`src/rtl/dmem_io_pkg.sv`:
```
// dmem_io_pkg: definitions shared by the data-memory / IO controller.
//   state_t      : access FSM states (IDLE, WAIT, RESP)
//   IO_SW_ADDR   : byte address of the read-only switch/pushbutton input port
//   IO_DISP_ADDR : byte address of the write-only seven-segment display port
`timescale 1ns/1ps
package dmem_io_pkg;

  typedef enum logic [1:0] {
    IDLE = 2'd0,
    WAIT = 2'd1,
    RESP = 2'd2
  } state_t;

  localparam logic [15:0] IO_SW_ADDR   = 16'hFFF0;
  localparam logic [15:0] IO_DISP_ADDR = 16'hFFFA;

endpackage

```
`src/rtl/io_sync.sv`:
```
// io_sync: W-bit wide two-flop synchroniser for asynchronous switch inputs.
//   clock : sampling clock
//   reset : synchronous active-high reset, clears both flop stages
//   din   : asynchronous inputs
//   dout  : synchronised outputs, two clock cycles behind din
`timescale 1ns/1ps
module io_sync #(
  parameter int W = 3
) (
  input  logic         clock,
  input  logic         reset,
  input  logic [W-1:0] din,
  output logic [W-1:0] dout
);

  logic [W-1:0] meta;

  // Two-stage capture; the first stage may go metastable and is never used directly.
  always_ff @(posedge clock) begin
    if (reset) begin
      meta <= '0;
      dout <= '0;
    end else begin
      meta <= din;
      dout <= meta;
    end
  end

endmodule

```
`src/rtl/dmem_io_ctrl.sv`:
```
// dmem_io_ctrl: request/ack controller for a word-organised data memory plus
// two memory-mapped IO ports (switch input at 0xFFF0, display output at 0xFFFA).
// Optional build macro: DMEM_BYTE_WRITE_EN adds the be port and byte-masked writes.
//   clock, reset : sole clock, synchronous active-high reset
//   req, we      : request (held until ack) and write select
//   addr         : big-endian byte address
//   wdata, be    : write data and byte enables (be MSB = lowest byte address)
//   rdata        : read data, valid only during ack, else 0
//   ack, err     : one-cycle completion pulse and its error qualifier
//   busy         : high from acceptance through the ack cycle
//   io_display   : seven-segment register, bits 6..0 = segments a..g
//   io_sw        : asynchronous switch/pushbutton inputs
`timescale 1ns/1ps
module dmem_io_ctrl
  import dmem_io_pkg::*;
#(
  parameter int DATA_W   = 16,
  parameter int DEPTH    = 128,
  parameter int WAIT_CYC = 0,
  parameter int N_SW     = 3
) (
  input  logic                clock,
  input  logic                reset,
  input  logic                req,
  input  logic                we,
  input  logic [15:0]         addr,
  input  logic [DATA_W-1:0]   wdata,
`ifdef DMEM_BYTE_WRITE_EN
  input  logic [DATA_W/8-1:0] be,
`endif
  output logic [DATA_W-1:0]   rdata,
  output logic                ack,
  output logic                err,
  output logic                busy,
  output logic [6:0]          io_display,
  input  logic [N_SW-1:0]     io_sw
);

  localparam int          BYTES     = DATA_W / 8;
  localparam int          AW        = (DEPTH > 1) ? $clog2(DEPTH) : 1;
  localparam logic [15:0] BYTES16   = 16'(BYTES);
  localparam logic [15:0] DEPTH16   = 16'(DEPTH);
  localparam logic [2:0]  WAIT_LOAD = 3'((WAIT_CYC > 0) ? (WAIT_CYC - 1) : 0);

  state_t              state;
  state_t              next_state;
  logic [2:0]          cnt;
  logic                lat_we;
  logic [15:0]         lat_addr;
  logic [DATA_W-1:0]   lat_wdata;
  logic [BYTES-1:0]    wr_be;
  logic [N_SW-1:0]     sw_sync;

  logic [15:0]         word_full;
  logic [AW-1:0]       mem_idx;
  logic                misaligned;
  logic                sel_mem;
  logic                sel_sw;
  logic                sel_disp;
  logic                bad;

  logic [DATA_W-1:0]   mem [DEPTH];

  io_sync #(.W(N_SW)) u_io_sync (
    .clock (clock),
    .reset (reset),
    .din   (io_sw),
    .dout  (sw_sync)
  );

`ifdef DMEM_BYTE_WRITE_EN
  logic [BYTES-1:0] lat_be;

  // Byte-enable latch, captured alongside the rest of the request.
  always_ff @(posedge clock) begin
    if (reset) begin
      lat_be <= '0;
    end else if (state == IDLE && req) begin
      lat_be <= be;
    end
  end

  assign wr_be = lat_be;
`else
  assign wr_be = '1;
`endif

  // FSM state register.
  always_ff @(posedge clock) begin
    if (reset) begin
      state <= IDLE;
    end else begin
      state <= next_state;
    end
  end

  // Next-state logic; WAIT is skipped entirely when there are no wait states.
  always_comb begin
    next_state = state;
    case (state)
      IDLE: begin
        if (req) begin
          next_state = (WAIT_CYC == 0) ? RESP : WAIT;
        end else begin
          next_state = IDLE;
        end
      end
      WAIT: begin
        if (cnt == 3'd0) begin
          next_state = RESP;
        end else begin
          next_state = WAIT;
        end
      end
      RESP:    next_state = IDLE;
      default: next_state = IDLE;
    endcase
  end

  // Request latch and wait-state counter; inputs are ignored once accepted.
  always_ff @(posedge clock) begin
    if (reset) begin
      cnt       <= 3'd0;
      lat_we    <= 1'b0;
      lat_addr  <= 16'h0000;
      lat_wdata <= '0;
    end else if (state == IDLE && req) begin
      cnt       <= WAIT_LOAD;
      lat_we    <= we;
      lat_addr  <= addr;
      lat_wdata <= wdata;
    end else if (state == WAIT && cnt != 3'd0) begin
      cnt <= cnt - 3'd1;
    end
  end

  assign word_full  = lat_addr / BYTES16;
  assign mem_idx    = word_full[AW-1:0];
  assign misaligned = (lat_addr % BYTES16) != 16'h0000;

  // Address decode of the latched request. IO ports match on exact address;
  // for aligned addresses, word index < DEPTH is the memory range test.
  always_comb begin
    sel_mem  = 1'b0;
    sel_sw   = 1'b0;
    sel_disp = 1'b0;
    bad      = 1'b0;
    if (lat_addr == IO_SW_ADDR) begin
      if (lat_we) begin
        bad = 1'b1;
      end else begin
        sel_sw = 1'b1;
      end
    end else if (lat_addr == IO_DISP_ADDR) begin
      if (lat_we) begin
        sel_disp = 1'b1;
      end else begin
        bad = 1'b1;
      end
    end else if (misaligned) begin
      bad = 1'b1;
    end else if (word_full < DEPTH16) begin
      sel_mem = 1'b1;
    end else begin
      bad = 1'b1;
    end
  end

  assign ack  = (state == RESP);
  assign busy = (state != IDLE);
  assign err  = ack & bad;

  // Read data path: only driven during a successful read ack.
  always_comb begin
    rdata = '0;
    if (ack && !lat_we) begin
      if (sel_mem) begin
        rdata = mem[mem_idx];
      end else if (sel_sw) begin
        rdata[N_SW-1:0] = sw_sync;
      end else begin
        rdata = '0;
      end
    end else begin
      rdata = '0;
    end
  end

  // Display register; a reset in RESP wins over the pending write.
  always_ff @(posedge clock) begin
    if (reset) begin
      io_display <= 7'h00;
    end else if (ack && sel_disp && wr_be[0]) begin
      io_display <= lat_wdata[6:0];
    end
  end

  // Memory array, never reset; write commits on the RESP edge, enabled bytes only.
  always_ff @(posedge clock) begin
    if (!reset && ack && sel_mem && lat_we) begin
      for (int b = 0; b < BYTES; b++) begin
        if (wr_be[b]) begin
          mem[mem_idx][8*b +: 8] <= lat_wdata[8*b +: 8];
        end
      end
    end
  end

endmodule

```
`config.mk`:
```
export PLATFORM = asap7
export DESIGN_NAME = dmem_io_ctrl
export DESIGN_NICKNAME = d
export VERILOG_FILES = /design/src/rtl/dmem_io_pkg.sv /design/src/rtl/io_sync.sv /design/src/rtl/dmem_io_ctrl.sv
export SDC_FILE = /design/constraint.sdc
export NUM_CORES = 2
export LEC_CHECK = 0
export ABC_AREA = 1
export BUFFER_PORTS_ARGS = -buffer_cell BUFx2_ASAP7_75t_R
export CELL_PAD_IN_SITES_DETAIL_PLACEMENT = 1
export CELL_PAD_IN_SITES_GLOBAL_PLACEMENT = 1
export CORE_MARGIN = 0.5
export CORE_UTILIZATION = 48
export CORNER = TC
export CTS_CLUSTER_DIAMETER = 20
export CTS_CLUSTER_SIZE = 40
export DETAILED_ROUTE_END_ITERATION = 12
export PLACE_DENSITY_LB_ADDON = 0.1
export SLEW_MARGIN = 40
export SYNTH_ARGS = -nofsm -noshare
export SYNTH_HDL_FRONTEND = slang
export SYNTH_SLANG_ARGS = --single-unit
```
`constraint.sdc`:
```
# times in ps, capacitances in fF
create_clock -name clock -period 440 [get_ports clock]
set_input_delay 22 -clock clock [delete_from_list [all_inputs] [get_ports clock]]
set_output_delay 22 -clock clock [all_outputs]
set_load 3 [all_outputs]
```
==> results by group <==
Status
  – Status: finished, violations left
  – Failing checks: negative setup slack

Clock network
  – Clock latency on the worst-skew pair: 116 ps
  – CTS tree: done
  – Clk root buf: BUFx16f
  – H-Tree Depth: 2
  – CTS max path bufs: 3
  – Total CTS buffers: around 60
  – Clock slew at reported path FFs: around 28 ps
  – CTS Sinks: 2106

Layout
  – Layout Nets: between 10000 and 15000
  – Share of post-route cells with drive strength above 1: 0.145
  – Non-filler instance count after layout: 14000
  – Final Core Density: 0.507
  – Fill cell count: 22700
  – Syn-to-layout area delta: 5.41%
  – Design area: between 1500 and 2000 um2
  – Storage element area: 615 um2
  – Antenna cell count: 0
  – Area of the multi-input gates: 928 um2

Critical path
  – Critical path buffers and inverters: 4
  – Most used cell, CP: AOI21x1
  – Reg2reg end: mem[112][0]
  – Worst endpoint required time: 418 ps
  – FF-to-FF path depth: 8
  – Critical path arrival: 539 ps
  – CP max stage delay: 79 ps
  – Reg2Reg Launch Point: lat_addr[15]
  – Slowest-stage cell, CP: DFFHQNx3
  – Worst reg2reg setup slack: -5 ps
  – CP Class: flop to output port
  – Delay-heaviest family, CP: compound AO/OA/AOI/OAI gates
  – Worst Setup End Kind: output port
  – Crit-path cells: INVx4 > BUFx6f > BUFx6f > AO21x1 > OAI22x1 > AOI21x1 > AOI21x1 > OAI21x1 > AOI21x1 > NAND2x1 > AOI21x1 > BUFx6f
  – Startpoint type of the worst setup path: flop
  – Worst-path maximum fanout: 50

STA
  – Final Cycle Share: 1.28
  – Final worst slack: -121 ps
  – RSZ-0062 raised after global routing: true
  – Maximum clock rate: 1780 MHz
  – Post-layout min period: 561 ps
  – Hold_ws: 23.1 ps
  – Final setup violation count: 17
  – Worst Clk Skew: 16.9 ps
  – Slew headroom: 0.309
  – Fin. Hold Viols: 0
  – Worst slew pin tran: 221 ps
  – Max-slew violations: 0

Routing
  – Vias: between 100k and 150k
  – DRC viols: 0
  – Final wirelength: 51.4 mm
  – M4 wire len: 4.76 mm
  – 1st-iter DRT viols: about 2200
  – Vias/cell: 8.99
  – WL M2: just under 20 mm
  – DR pass1 iterations: 4
  – M3 wire length: ~26 mm
  – Post-route ant nets: 0
  – WL/cell: 3.67 um

Yosys
  – Post-synthesis xor/xnor area fraction: 0.0000944
  – Largest family of logic cells by synthesized area: compound AO/OA/AOI/OAI gates
  – Commonest cells in the netlist: AO21x1, OAI21x1, DFFHQNx1
  – Sequential area share after synthesis: 0.361
  – Net Count, Synth: about 13000
  – Simple-gate area share of the yosys netlist: 0.217
  – Synth top area share: 0.361
  – Syn. warnings: 1
  – Prevailing post-synth register cell: DFFHQNx1
  – Post-synthesis cell area: 1700 um2
  – FF+latch count, synth: 2106
  – Count leader, synth: AO21x1
  – Asr flop ratio synth: 0
  – Area leader, netlist: DFFHQNx1
  – Compound-Gate Fraction of Synth Area: 0.328
  – Adder-Cell Fraction of Synth Area: 0
  – Post-synth cell types: 35
  – Synth Instances: 13400
  – Area contributors post-synth: DFFHQNx1, OAI21x1, AO21x1
  – Synthesized area per cell: about 0.13 um2

Hold path
  – Hold_sp: wdata[6]
  – Worst Hold End: lat_wdata[6]
  – Hold depth: 7
  – Hold Path Class: primary input to flop

Pwr
  – Pwr/cell area: just over 6000 nW/um2
  – Power Total: 11.1 mW
  – Peak supply drop: about 0.0077 V
  – Static Leak: roughly 1700 nW

GRT
  – Vias in the first global route: 113000
  – Gr ovfl total: 0
  – Largest net degree at the start of global routing: 70
  – Total GRT Usage: 0.162
  – Global-route wire length before repair: 72.6 mm

Die
  – Ports: 65
  – Die H: 60.5 um
  – Initial cell density of the core: 0.481
  – Die ar.: 3660 um2
  – Die width: 60.5 um
  – Core Area: 3530 um2
  – Rows: 220

Place
  – Final HPWL DP: 32.7 mm
  – Placer Congestion: 0.581
  – Port Buffer Count: 64
  – Area after DPL: approximately 1700 um2
  – Placed Cells: between 10000 and 15000

Job
  – Number of max-cap violations: 0
-- sequential cells by signal, indices dropped and copies added (netlist names), named ones only --
| register | count |
|---|---|
| io_display | 7 |
| u_io_sync.meta | 3 |
| u_io_sync.dout | 3 |
| state | 2 |
| lat_wdata | 16 |
| lat_we | 1 |
| mem | 2048 |
| cnt | 3 |
| lat_addr | 16 |
-- where the power goes --
group | internal [mW] | switching [mW] | leakage (nW)
Clock | 1.46 | 1.87 | 46.8
Combinational | 0.722 | 1.36 | 1210
Sequential | 5.64 | 0.0276 | 456
-- timing repair --
action	4_1_cts	5_1_grt
endpoints found under the hold margin	56	0
setup buffers	14	54
gates resized for setup	105	33
cloned	9	8
endpoints found under the setup margin	16	88
pin swaps	43	35
hold buffers	213	0
-- worst max path at each step --
stage	endpoint	cells after the start	slack [ps]
floorplan	mem[126][10]	10	91
global placement	rdata[1]	13	-13
detailed placement	rdata[1]	13	-10
CTS	rdata[4]	13	-130
global route	rdata[14]	13	-143
finish	rdata[3]	12	-121
-- worst min-delay path, cell delays in order --
cell and delay [ps]:
BUFx2 15, BUFx2 17, BUFx2 17, BUFx2 21, BUFx2 22, OA21x2 23
BUFx2 17
-- cell families (layout without fill, tap and decap cells) --
| family | after synthesis | in the layout |
|---|---|---|
| XOR/XNOR | 1 | 1 |
| AND/OR/NAND/NOR | 3403 | 3404 |
| buffers and inverters | 2587 | 2482 |
| AO/OA/AOI/OAI | 5323 | 5323 |
| flip-flops | 2106 | 2106 |
-- metrics by stage --
stage	setup TNS, ps	setup WS (ps)
after floorplan	0	90.5
after global routing	-2189	-143
after detailed placement	-22.5	-10.4
final	-1838	-121
after CTS	-2018	-130
after global placement	-21.2	-12.5
-- per-layer routing --
| layer | part of all wire | GRT usage | vias up |
|---|---|---|---|
| M1 | - | - | 44200 |
| M2 | 0.38 | 0.390 | 74000 |
| M3 | 0.51 | 0.348 | 7001 |
| M4 | 0.093 | 0.0249 | 411 |
| M5 | 0.016 | 0.0187 | 4 |
| M6 | 0 | 0 | 0 |
| M7 | 0 | 0 | - |
-- area by class of cell --
| type | count | area share |
|---|---|---|
| multi-input combinational | 8728 | 0.518 |
| sequential | 2106 | 0.343 |
| timing repair buffer | 1210 | 0.0814 |
| inverter | 1171 | 0.0295 |
| clock buffer | 97 | 0.0161 |
| tap | 662 | 0.0108 |
| clock inverter | 4 | 0.000912 |
-- cells in the final DEF, fill, tap and decap left out, types with 7 or more instances in the layout --
master	netlist	final
BUFx2	1269	298
OR3x1	7	7
NAND3x1	920	920
BUFx4f	3	17
BUFx3	100	486
NOR2x1	336	331
NAND2x2	16	28
AOI211x1	20	20
BUFx12f	1	37
NAND2x1	1751	1740
OA21x2	325	325
AND3x1	49	48
DFFHQNx3	0	21
OAI22x1	115	115
BUFx24	0	83
AND2x2	172	172
OR4x1	129	129
BUFx16f	0	20
AOI21x1	422	422
OA22x2	10	10
BUFx6f	15	317
DFFHQNx1	2106	2084
AOI221x1	11	11
AO21x1	2211	2206
INVx4	0	31
OAI21x1	2186	2186
BUFx10	0	43
INVx1	1169	1131
AO221x1	17	17
NOR2x2	6	11
NOR3x1	9	9
No activity file was read; power rests on OpenSTA's default activity.
